--- src/rtl/uart_pkg.sv ---
// Shared types and helpers for the UART transmit arbiter.
package uart_pkg;

  typedef enum logic [1:0] {
    IDLE,
    START,
    BUSY
  } arb_state_t;

  localparam int DATA_BITS_DEF = 8;

  // ceil(log2(n)), never less than 1 so single-entry indices still have a bit
  function automatic int clog2_min1(input int n);
    int w;
    w = 0;
    while ((1 << w) < n) w = w + 1;
    return (w < 1) ? 1 : w;
  endfunction

endpackage

--- src/rtl/uart_rr_select.sv ---
// Circular first-set-bit search over Req starting at Ptr.
module uart_rr_select
  import uart_pkg::*;
#(
  parameter int N_REQ = 4,
  parameter int ID_W  = clog2_min1(N_REQ)
) (
  input  logic [N_REQ-1:0] Req,
  input  logic [ID_W-1:0]  Ptr,
  output logic             Valid,
  output logic [ID_W-1:0]  Idx
);

  logic [2*N_REQ-1:0] dbl;
  logic [2*N_REQ-1:0] masked;
  logic               found;
  int unsigned        pos;

  // Lower copy masked below Ptr; upper copy supplies the wrap-around.
  always_comb begin
    dbl    = {Req, Req};
    masked = '0;
    for (int unsigned i = 0; i < 2 * N_REQ; i++) begin
      masked[i] = dbl[i] && ((i >= N_REQ) || (i >= 32'(Ptr)));
    end
  end

  always_comb begin
    found = 1'b0;
    pos   = 0;
    for (int unsigned i = 0; i < 2 * N_REQ; i++) begin
      if (!found && masked[i]) begin
        found = 1'b1;
        pos   = i;
      end
    end
  end

  assign Valid = |Req;
  assign Idx   = ID_W'((pos >= N_REQ) ? (pos - N_REQ) : pos);

endmodule

--- src/rtl/uart_tx_arbiter.sv ---
// Round-robin arbiter sharing one UART transmitter among N_REQ byte requesters.
module uart_tx_arbiter
  import uart_pkg::*;
#(
  parameter int DATA_BITS     = DATA_BITS_DEF,
  parameter int N_REQ         = 4,
  parameter int START_TIMEOUT = 64
) (
  input  logic                           Clk,
  input  logic                           Rst,
  input  logic [N_REQ-1:0]               Req,
  input  logic [N_REQ*DATA_BITS-1:0]     Req_Data,
  input  logic                           Hold,
  output logic [N_REQ-1:0]               Ack,
  output logic [N_REQ-1:0]               Err,
  output logic [clog2_min1(N_REQ)-1:0]   Grant_Id,
  output logic [DATA_BITS-1:0]           Tx_Data,
  output logic                           Transmit_Start,
  input  logic                           Tx_Busy,
  output logic                           Arb_Busy
);

  localparam int ID_W = clog2_min1(N_REQ);
  localparam int TW   = clog2_min1(START_TIMEOUT);

  arb_state_t           state, state_nxt;
  logic [ID_W-1:0]      ptr, ptr_nxt;
  logic [TW-1:0]        timer, timer_nxt;
  logic [ID_W-1:0]      gid_nxt;
  logic [DATA_BITS-1:0] data_nxt;
  logic                 ts_nxt;
  logic [N_REQ-1:0]     ack_nxt, err_nxt;
  logic                 sel_valid;
  logic [ID_W-1:0]      sel_idx;
  logic [ID_W-1:0]      ptr_after;

  uart_rr_select #(
    .N_REQ (N_REQ),
    .ID_W  (ID_W)
  ) u_sel (
    .Req   (Req),
    .Ptr   (ptr),
    .Valid (sel_valid),
    .Idx   (sel_idx)
  );

  assign ptr_after = (Grant_Id == ID_W'(N_REQ - 1)) ? '0 : Grant_Id + 1'b1;

  always_comb begin
    state_nxt = state;
    ptr_nxt   = ptr;
    timer_nxt = timer;
    gid_nxt   = Grant_Id;
    data_nxt  = Tx_Data;
    ts_nxt    = Transmit_Start;
    ack_nxt   = '0;
    err_nxt   = '0;
    case (state)
      IDLE: begin
        if (!Hold && !Tx_Busy && sel_valid) begin
          data_nxt  = Req_Data[sel_idx*DATA_BITS +: DATA_BITS];
          gid_nxt   = sel_idx;
          ts_nxt    = 1'b1;
          timer_nxt = '0;
          state_nxt = START;
        end
      end
      START: begin
        // Busy seen on the final timeout cycle still wins over the abort.
        if (Tx_Busy) begin
          ts_nxt            = 1'b0;
          ack_nxt[Grant_Id] = 1'b1;
          ptr_nxt           = ptr_after;
          state_nxt         = BUSY;
        end else if (timer == TW'(START_TIMEOUT - 1)) begin
          ts_nxt            = 1'b0;
          err_nxt[Grant_Id] = 1'b1;
          ptr_nxt           = ptr_after;
          state_nxt         = IDLE;
        end else begin
          timer_nxt = timer + 1'b1;
        end
      end
      BUSY: begin
        if (!Tx_Busy) state_nxt = IDLE;
      end
      default: state_nxt = IDLE;
    endcase
  end

  always_ff @(posedge Clk) begin
    if (Rst) begin
      state          <= IDLE;
      ptr            <= '0;
      timer          <= '0;
      Grant_Id       <= '0;
      Tx_Data        <= '0;
      Transmit_Start <= 1'b0;
      Ack            <= '0;
      Err            <= '0;
      Arb_Busy       <= 1'b0;
    end else begin
      state          <= state_nxt;
      ptr            <= ptr_nxt;
      timer          <= timer_nxt;
      Grant_Id       <= gid_nxt;
      Tx_Data        <= data_nxt;
      Transmit_Start <= ts_nxt;
      Ack            <= ack_nxt;
      Err            <= err_nxt;
      Arb_Busy       <= (state_nxt != IDLE);
    end
  end

endmodule

--- config.mk ---
export PLATFORM = ihp-sg13g2
export DESIGN_NAME = uart_tx_arbiter
export DESIGN_NICKNAME = d
export VERILOG_FILES = /design/src/rtl/uart_pkg.sv /design/src/rtl/uart_rr_select.sv /design/src/rtl/uart_tx_arbiter.sv
export SDC_FILE = /design/constraint.sdc
export NUM_CORES = 1
export LEC_CHECK = 0
export ABC_AREA = 1
export BUFFER_PORTS_ARGS = -buffer_cell sg13g2_buf_2
export CAP_MARGIN = 20
export CORE_ASPECT_RATIO = 1.25
export CORE_MARGIN = 20
export CORE_UTILIZATION = 51
export DETAILED_ROUTE_END_ITERATION = 8
export PLACE_DENSITY = 0.85
export SKIP_CTS_REPAIR_TIMING = 1
export SLEW_MARGIN = 20
export SYNTH_ARGS = -nofsm -noshare
export SYNTH_HDL_FRONTEND = slang
export SYNTH_SLANG_ARGS = --single-unit
--- constraint.sdc ---
create_clock -name Clk -period 1.1 [get_ports Clk]
set_input_delay 0.22 -clock Clk [delete_from_list [all_inputs] [get_ports Clk]]
set_output_delay 0.22 -clock Clk [all_outputs]
set_load 0.05 [all_outputs]
* Word level (Yosys, flattened, before mapping)
Cells that the tools add are included.
** Word-level totals
- Bits in registers :: 30
- Bits of input ports :: 40
** Operators by class
- Add/sub/neg operators :: 3
- Magnitude comparators :: 6
- Equality and inequality tests :: 8
- Shift operators :: 1
- Muxes and demuxes :: 33
- Bitwise gates (word level) :: 3
- Reductions and logical operators :: 33
** Operators with widths (count)
- 2-to-1 mux 32 bit :: 6
- greater-or-equal comparator 32 x 3 -> 1 bit, second input constant :: 1
- variable part select 32 x 6 -> 8 bit :: 1
- 2-to-1 mux 6 bit :: 3
- 2-to-1 mux 2 bit :: 8
- logical AND 1 bit :: 13
- 2-to-1 mux 1 bit :: 12
- case mux 6 bit (2 select lines) :: 1
- zero test 1 bit :: 9
- OR reduction 4 bit :: 2
- adder 6 x 1 -> 6 bit, second input constant :: 1
- == test 6 bit, second input constant :: 1
- inequality test 2 bit, second input constant :: 3
- case mux 2 bit (3 select lines) :: 1
- nonzero test 2 bit :: 3
- == test 2 bit, second input constant :: 2
- greater-or-equal comparator 1 x 2 -> 1 bit, first input constant :: 2
- AND reduction 2 bit :: 2
- AND reduction 4 bit :: 1
- < comparator 2 x 3 -> 1 bit, second input constant :: 1
- inequality test 3 bit, second input constant :: 1
- NOT 1 bit :: 3
- AND reduction 3 bit :: 1
- OR reduction 3 bit :: 1
- 8 further kinds :: 8

* Depth between registers and ports, before layout
Gate-level depths: netlist (run 1).
- Depth after elaboration :: 27
- Gate-level depth with buffers :: 11
- Gate-level depth less buffers :: 10

* By module
From an unflattened synthesis (run 1), not the netlist that was laid out.
** Unflattened totals
- Cell total of the unflattened synthesis :: 200
- Area total of the unflattened synthesis :: 2973.5 µm²
** Modules (own cells, without submodules)
- uart_tx_arbiter :: instances 1, cells an instance 181, area each 2819.3 µm², sequential area each 1469.7 µm²
- uart_rr_select :: instances 1, cells an instance 19, area each 154.2 µm², sequential area each 0.0 µm²

* Worst setup path after synthesis (run 1)
No wires, ideal clock.
- Path kind :: register to register
- Start point :: register timer[0]
- End point :: register timer[1]
- Library setup time :: 0.121 ns
- Arrival :: 0.855 ns
- Data required time :: 0.979 ns
- Setup slack :: 0.123 ns
- Stages on the path, launching flop included :: 11
- Path buffers :: 0
- Cell sequence :: dfrbpq_1 > nand2_2 > nor2b_2 > nand2_2 > nor2b_2 > nand2_2 > nand3_1 > nand2_2 > nand2_2 > nand2_2 > nor2_1
** Between the ends
- Cells in the longest elaborated chain, start to end :: 4
- Elaborated cells between the ends (all ways) :: 7
** RTL lines
- start, declared :: line uart_tx_arbiter.sv:28 : logic [TW-1:0] timer, timer_nxt;
- start signal, assigned :: line uart_tx_arbiter.sv:105 : timer <= timer_nxt;
- adder 6 x 1 -> 6 bit :: line uart_tx_arbiter.sv:81 : timer_nxt = timer + 1'b1;
- 2-to-1 mux 6 bit :: line uart_tx_arbiter.sv:75 : end else if (timer == TW'(START_TIMEOUT - 1)) begin
- 2-to-1 mux 6 bit :: line uart_tx_arbiter.sv:70 : if (Tx_Busy) begin
- case mux 6 bit (2 select lines) :: line uart_tx_arbiter.sv:58 : case (state)
Parallel ways exist; a longest one is shown, timed or not. The select of a mux whose other input is x is not followed.
A chain may end at the register's enable or synchronous reset.

* Worst setup path in the final report (run 1)
- Start point :: register timer[0]
- End point :: register timer[4]
The elaborated chain is that of the path after synthesis.

==> results.cfg, run 1 <==
[placement]
dp_hpwl_um = 5360
pre_cts_ws_ns = -0.005105
gp_congestion = 0.5826
io_buffers = 59

[job]
max-cap-violations = 0

[clock_tree]
cts_tree = built
htree_num_levels = 3
clkTransAtPathRegs_ns = 0.04
clk_latency_ns = 0.22
cts_root_buffer = buf_4
cts_buffers = 9
cts.sinks = 30
clockBufferDepth = 2

[pwr]
power.leakage_nw = 92.31
power_density_nw_per_um2 = 575.2
worst_ir_drop_vdd_mv = 5.279

[logic_synthesis]
synth_cell_types = 21
ys_ff_latch = 30
seq_area_frac_synth_pct = 49.60
yosysTopAreaCellShare_pct = 49.60
syn_avg_cell_area_um2 = 14.18
yosys_warnings = 1
synth_cells = 209
syn-cell-area_um2 = 2963
synthTopCellsByArea = dfrbpq_1 50%, nand3_1 14%, nand2_1 12%, a21oi_1 4.0%, nor2_1 3.4%
yosysTopAreaCell = dfrbpq_1

[sta]
layout_min_cycle_time_ns = 1.114
setup_tns_ns = -0.03536
tightest_slew_ns = 0.2111
setup_viol = 4
maxSlewHeadroom_pct = 91.58
whs_ns = 0.2791
fin_ws_ns = -0.01359
finalClockSkew_ns = 0.006885
hold_viol_final = 0
fmax_mhz = 898.0
fin_crit_sh_pct = 101.2
rsz0062_at_grt = yes
drv_slew = 0
drv_fanout = 0

[die]
rows = 21
fp.dieW_um = 108.2
taps = 0
ios = 60
die_area_um2 = 13550
design.core.area_um2 = 5372
dieHeight_um = 125.2
start_util_pct = 55.15

[grt]
grtUsagemetal4_pct = 0
grt_max_degree = 9
grt-ovfl-total = 0
grt_pass1_vias = 1779
grt_first_pass_wirelength_um = 10410
grt_use_metal2_pct = 17.32
grt-busiest-layer = Metal2
antenna_found_initial = 0
grt_usage_pct = 6.939
use_metal3_pct = 11.25

[layout]
layout.nets = 387
multiInputGateArea_um2 = 1395
area.sequential_um2 = 1475
fillCellCount = 252
area.growth.synth_to_final_pct = 43.78
n_antenna_cell = 0
final_util_pct = 79.30
final_cell_mix = 68 x buf_2, 47 x nand2_1, 46 x nand3_1, 31 x buf_1, 30 x tiehi
drive_gt1_share_pct = 32.85
final_common_cell = buf_2

[routing]
first_pass_iters = 4
ant_nets = 0
routedWlPerCell_um = 20.12
vias = 1807
vias_per_cell = 5.207
routed_wl_um = 6980
drt_iter0_drc = 109
drc = 0

[outcome]
status = complete, but fails checks
violations = setup timing

[hold_path]
hold_class = in2reg
hold_end = Tx_Data[7]
min_from = Req_Data[7]
hold_depth = 5

[critical_path]
r2r-start = timer[0]
arrival_ns = 1.21
r2r_slack_ns = -0.01
end_kind = flip-flop
worst_setup_path_start_kind = flip-flop
cp_cell_sequence = nand2_2 -> nor2b_2 -> nand2_2 -> nor2b_2 -> nand2_2 -> nand3_1 -> nand2_2 -> buf_2 -> nand2_2 -> a21oi_2
slowest_delay_ns = 0.20
worstReg2RegEnd = timer[4]
crit_path_top_delay_cell = dfrbpq_2
crit_type = reg2reg
rr_worst_depth = 10
worstPathRequired_ns = 1.19
critical_path.top_delay_family = simple AND/OR/NAND/NOR gates
crit_buf_inv = 1
crit_path_frequent_cell = nand2_2
cp_max_fo = 7
-- kinds of logic after synthesis --
| logic type | share of synthesized area [%] |
|---|---|
| simple gates | 38.95 |
| flops | 49.60 |
| buf+inv | 4.899 |
| compound gates | 6.307 |
| other cells | 0.2449 |
-- routing by layer --
layer,up-vias,routed length [um]
Metal2,804,3617
Metal5,-,0
Metal3,42,3154
Metal4,0,208
Metal1,961,-
-- power breakdown --
group          switching, mW  internal [mW]
Combinational          0.210          0.141
Sequential            0.0150           1.52
Clock                  0.258          0.304
-- flip-flops by register name (all words and copies together), names as in the netlist --
register and count:
Ack 4, Arb_Busy 1, Err 4, Grant_Id 2, Transmit_Start 1, Tx_Data 8, ptr 2, state 2
timer 6
-- worst reg2reg max path, stage delays in order, from the launching register on --
cell and delay [ns]:
dfrbpq_2 0.20, nand2_2 0.06, nor2b_2 0.08, nand2_2 0.08, nor2b_2 0.08, nand2_2 0.09
nand3_1 0.08, nand2_2 0.12, buf_2 0.12, nand2_2 0.04, a21oi_2 0.05
-- stage by stage --
stage               std cells  cell area [um^2]  power [mW]
floorplan                 238              3173       1.742
global placement          314              3886       1.878
detailed placement        314              3886       1.883
CTS                       325              4028       2.436
global route              347              4260       2.552
finish                    347              4260       2.450
-- cell usage after synthesis, drive strengths merged --
library cell / number
nand2: 58
nand3: 46
dfrbpq: 30
inv: 17
nor2: 16
a21oi: 14
nor3: 9
o21ai: 6
buf: 5
nor2b: 3
nand2b: 1
nand3b: 1
nand4: 1
nor4: 1
tiehi: 1
-- how the worst max path moves through the flow --
stage | start | to | cells after the start
finish | timer[0] | timer[4] | 10
global route | timer[0] | timer[5] | 10
CTS | timer[1] | Err[2] | 9
detailed placement | Req[3] | Grant_Id[1] | 8
global placement | Req[3] | Grant_Id[1] | 8
floorplan | timer[0] | timer[1] | 10
-- cell type report --
type	count	share of cell area [%]
flip-flops and latches	30	34.63
multi-input cells	156	32.75
repair buffers	103	21.76
tie cells	30	5.111
clock buffers	9	3.066
inverters	17	2.428
clock inverters	2	0.2555
Note: power is estimated with default switching activity, not from simulation.
==> inputs of run 2 (changes only) <==
Settings changed: GPL_TIMING_DRIVEN from default to 0.
==> run 2 against run 1 <==
  * The run still ends with setup timing unresolved
  * Final cell count down 1.7%
  * Flip-flop and latch count stayed put
  * Die area stayed put
  * Clock skew increased by 0.0010 ns
  * Via count is 2.4% higher
  * Core utilization grew 1.6 points
  * Sequential share of layout area decreased by 0.51 points
  * Final area up 2.0%
  * Critical path type unchanged
  * Largest power group unchanged
==> results.cfg, run 2 (synthesized netlist as in run 1, its figures left out) <==
[sta]
fmax_mhz = 845.8
fin_crit_sh_pct = 107.5
layout_min_cycle_time_ns = 1.182
rsz0062_at_grt = yes
hold_viol_final = 0
finalClockSkew_ns = 0.007899
drv_fanout = 0
whs_ns = 0.1493
maxSlewHeadroom_pct = 91.02
drv_slew = 0
setup_viol = 7
tightest_slew_ns = 0.2253
fin_ws_ns = -0.08229

[layout]
final_cell_mix = 63 x buf_2, 46 x nand3_1, 44 x nand2_1, 30 x tiehi, 23 x dfrbpq_1
largest_register_ff_count = 8
layout.nets = 381
fillCellCount = 246
biggestRegsByFlops = Tx_Data: 8 flops, timer: 6 flops
area.growth.synth_to_final_pct = 46.66
largest_register = Tx_Data
final_cells = 341
n_antenna_cell = 0
drive_gt1_share_pct = 35.19
final_common_cell = buf_2

[placement]
gp_congestion = 0.5918
dp_hpwl_um = 5459
io_buffers = 58
place_inst = 304

[routing]
drt_iter0_drc = 162
vias_per_cell = 5.428
routedWlPerCell_um = 22.32
routed_wl_um = 7612
first_pass_iters = 4
vias = 1851
ant_nets = 0
drc = 0

[grt]
grt-ovfl-total = 0
antenna_found_initial = 0
grt_max_degree = 9
grt_usage_pct = 7.174
grt_pass1_vias = 1636
grt_first_pass_wirelength_um = 10380

[die]
rows = 21
fp.dieW_um = 108.2
start_util_pct = 55.15
die_area_um2 = 13550
taps = 0
ios = 60
design.core.area_um2 = 5372
dieHeight_um = 125.2

[critical_path]
end_kind = flip-flop
arrival_ns = 1.28
cp_max_fo = 8
crit_type = reg2reg
worst_setup_path_start_kind = flip-flop
worstPathRequired_ns = 1.20

[clock_tree]
cts.sinks = 30
cts_buffers = 9
clk_latency_ns = 0.22
cts_root_buffer = buf_4
htree_num_levels = 3
clockBufferDepth = 2
clkTransAtPathRegs_ns = 0.04
cts_tree = built

[pwr]
total_power_mw = 2.517
power_density_nw_per_um2 = 579.2
power.leakage_nw = 91.41
worst_ir_drop_vdd_mv = 15.38

[hold_path]
hold_class = in2reg

[outcome]
status = complete, but fails checks
violations = setup timing

[job]
max-cap-violations = 0
## run 2: through the flow
| stage | utilization, % | worst slack [ns] | area, um^2 | setup TNS [ns] |
|---|---|---|---|---|
| 4_1_cts | 72.58 | -0.3843 | 3899 | -3.318 |
| 6_report | 80.88 | -0.08229 | 4345 | -0.2161 |
| 3_5_place_dp | 69.94 | -0.4157 | 3758 | -3.810 |
| 5_1_grt | 80.88 | -0.1403 | 4345 | -1.149 |
| 3_3_place_gp | 68.86 | -0.1004 | 3700 | -0.8138 |
| 2_1_floorplan | - | 0.1232 | 3173 | 0 |
## run 2: worst paths after layout
path              startpoint    endpoint  slack (ns)  cells after the start
hold / removal           Rst    Arb_Busy        0.15                      2
setup reg to reg    timer[0]    timer[5]       -0.08                     10
setup / recovery    timer[0]    timer[5]       -0.08                     10
hold reg to reg   Tx_Data[4]  Tx_Data[4]        0.30                      2
## run 2: layout make-up
| type | instances | area [um^2] | share of cell area [%] |
|---|---|---|---|
| sequential | 30 | 1482 | 34.11 |
| multi-input combinational | 156 | 1390 | 31.98 |
| timing repair buffer | 93 | 936.2 | 21.54 |
| tie | 30 | 217.7 | 5.010 |
| clock buffer | 9 | 130.6 | 3.006 |
| inverter | 17 | 114.3 | 2.630 |
| buffer | 4 | 63.50 | 1.461 |
| clock inverter | 2 | 10.89 | 0.2505 |
## run 2: routing by layer
layer / wire (um) / track usage [%] / vias to the layer above
Metal4: 513 / 0.2152 / 0
Metal5: 0 / 0 / -
Metal2: 3829 / 17.93 / 818
Metal1: - / - / 951
Metal3: 3269 / 11.46 / 82
## run 2: report_power, final
group          switching (mW)  internal, mW
logic                   0.233         0.180
clock network           0.259         0.304
registers              0.0159          1.53
total                   0.508          2.01
## run 2: critical path, cell delays in order (launching register included)
cell	delay, ns
dfrbpq_2	0.21
nand2_2	0.07
nor2b_2	0.08
nand2_2	0.07
nor2b_2	0.08
nand2_2	0.08
nand3_1	0.12
nand2_2	0.15
buf_1	0.11
nand2_1	0.04
a21oi_1	0.06
==> inputs of run 3 (changes only) <==
Settings changed: CORE_UTILIZATION 51 to 55, GPL_TIMING_DRIVEN 0 to default, PLACE_DENSITY 0.85 to 0.9.
Clock period 1.1 ns to 1.4 ns, I/O delays scaled along.
==> run 3 against run 2 <==
  * The run now ends clean
  * Final area shrank 10%
  * Sequential power down 21%
  * Clock power fell by 23%
  * Flip-flop and latch count did not move
  * Via count fell by 13%
  * Critical path depth did not move
  * Sequential share of layout area grew 3.6 points
  * Final cell count is 7.9% lower
  * Total power fell by 25%
  * Global-route usage increased by 0.10 points
  * Clock skew down 0.0037 ns
  * Critical path type unchanged
  * Critical endpoint is now timer[1]
  * Highest routed layer unchanged
==> results.cfg, run 3 (synthesized netlist as in run 1, its figures left out) <==
[grt]
grt-busiest-layer = Metal2
grt_max_degree = 9
use_metal3_pct = 11.82
grt_usage_pct = 7.278
grt_use_metal2_pct = 18.17
grt-ovfl-total = 0
grtUsagemetal4_pct = 0
grt_pass1_vias = 1607
grt_first_pass_wirelength_um = 9763
antenna_found_initial = 0

[pwr]
total_power_mw = 1.886
p_comb_share_pct = 13.0
p_int_mw = 1.525
power.leakage_nw = 97.96
pwr-share-clk_pct = 22.9
p_seq_share_pct = 64.1
switching_power_mw = 0.3608
worst_ir_drop_vdd_mv = 7.348
power_density_nw_per_um2 = 483.6
switching_share_pct = 19.13

[sta]
fmax_mhz = 869.2
setup_viol = 0
rsz0062_at_grt = no
finalClockSkew_ns = 0.004243
layout_min_cycle_time_ns = 1.151
setup_tns_ns = 0
fin_crit_sh_pct = 82.18
drv_fanout = 0
drv_slew = 0
fin_ws_ns = 0.2495
maxSlewHeadroom_pct = 89.91
tightest_slew_ns = 0.2530
hold_viol_final = 0

[layout]
drive_gt1_share_pct = 27.39
final_util_pct = 75.25
area.growth.synth_to_final_pct = 31.60
final_cell_mix = 59 x buf_2, 50 x nand2_1, 46 x nand3_1, 30 x dfrbpq_1, 30 x tiehi
largest_register_ff_count = 8
biggestRegsByFlops = Tx_Data: 8 flops, timer: 6 flops
layout.nets = 354
largest_register = Tx_Data
n_antenna_cell = 0
final_common_cell = buf_2

[die]
taps = 0
dieHeight_um = 122.1
die_area_um2 = 12900
design.core.area_um2 = 5182
start_util_pct = 57.18
ios = 60
fp.dieW_um = 105.7
rows = 21

[critical_path]
cp_max_fo = 8
worstPathRequired_ns = 1.49
arrival_ns = 1.24
slowest_delay_ns = 0.22
rr_worst_depth = 10
crit_type = reg2reg
crit_path_top_delay_cell = dfrbpq_1
crit_path_frequent_cell = nand2_2
end_kind = flip-flop
cp_cell_sequence = nand2_2 -> nor2b_2 -> nand2_2 -> nor2b_2 -> nand2_2 -> nand3_1 -> nand2_2 -> nand2_2 -> nand2_2 -> nor2_1
worst_setup_path_start_kind = flip-flop

[placement]
dp_hpwl_um = 5229
pre_cts_ws_ns = 0.1745
gp_congestion = 0.5983
io_buffers = 59

[clock_tree]
cts_tree = built
clk_latency_ns = 0.21
cts_buffers = 9
clockBufferDepth = 2
htree_num_levels = 3
clkTransAtPathRegs_ns = 0.04
cts.sinks = 30
cts_root_buffer = buf_4

[hold_path]
hold_depth = 2
hold_class = in2reg

[routing]
routed_wl_um = 6353
first_pass_iters = 4
drt_iter0_drc = 64
drc = 0
vias_per_cell = 5.124
routedWlPerCell_um = 20.23
ant_nets = 0
vias = 1609

[outcome]
status = complete, no violations

[job]
max-cap-violations = 0
## run 3: cell types whose count changed in the layout (fill, tap and decap cells not counted), moves of 3 or more
cell | before | now
buf_1 | 22 | 10
dfrbpq_1 | 23 | 30
dfrbpq_2 | 7 | 0
buf_8 | 7 | 1
nand2_1 | 44 | 50
nand2_2 | 14 | 8
buf_2 | 63 | 59
buf_4 | 13 | 9
a21oi_1 | 10 | 13
a21oi_2 | 4 | 1
## run 3: layout make-up
class	instances	area [um^2]
Tie cell	30	217.7
Clock inverter	2	10.89
Clock buffer	9	130.6
Inverter	17	97.98
Fill cell	251	1283
Timing Repair Buffer	70	631.4
Multi-Input combinational cell	156	1341
Sequential cell	30	1470
## run 3: per-stage QoR
step / area (um^2) / instances / hold WS [ns]
finish: 3899 / 314 / 0.2176
global route: 3899 / 314 / 0.2090
CTS: 3899 / 314 / 0.2069
detailed placement: 3758 / 303 / 0.2840
global placement: 3758 / 303 / 0.2812
floorplan: 3173 / 238 / 0.2709
## run 3: critical path: cells and delay by family (launching register included)
family / cells / cell delay [ns]
and+or+nand+nor: 10 / 0.81
DFF: 1 / 0.22
## run 3: layer usage
layer   routed length, um  part of all wire, %  vias up
Metal1                  -                    -      897
Metal2               3217                   51      678
Metal3               2984                   47       34
Metal4                150                  2.4        0
Metal5                  0                    0        -
## run 3: power groups by stage
stage          logic [mW]  registers (mW)  clock network (mW)
6_report            0.245            1.21               0.432
2_1_floorplan       0.114            1.25                   0
3_5_place_dp        0.241            1.22                   0
5_1_grt             0.269            1.21               0.475
4_1_cts             0.243            1.21               0.443
3_3_place_gp        0.237            1.22                   0
## run 3: worst paths after layout
kind | startpoint | slack, ns | to
worst min-delay path | Rst | 0.22 | Arb_Busy
worst max-delay path | timer[0] | 0.25 | timer[1]
worst min register to register | Tx_Data[7] | 0.29 | Tx_Data[7]
worst max register to register | timer[0] | 0.25 | timer[1]
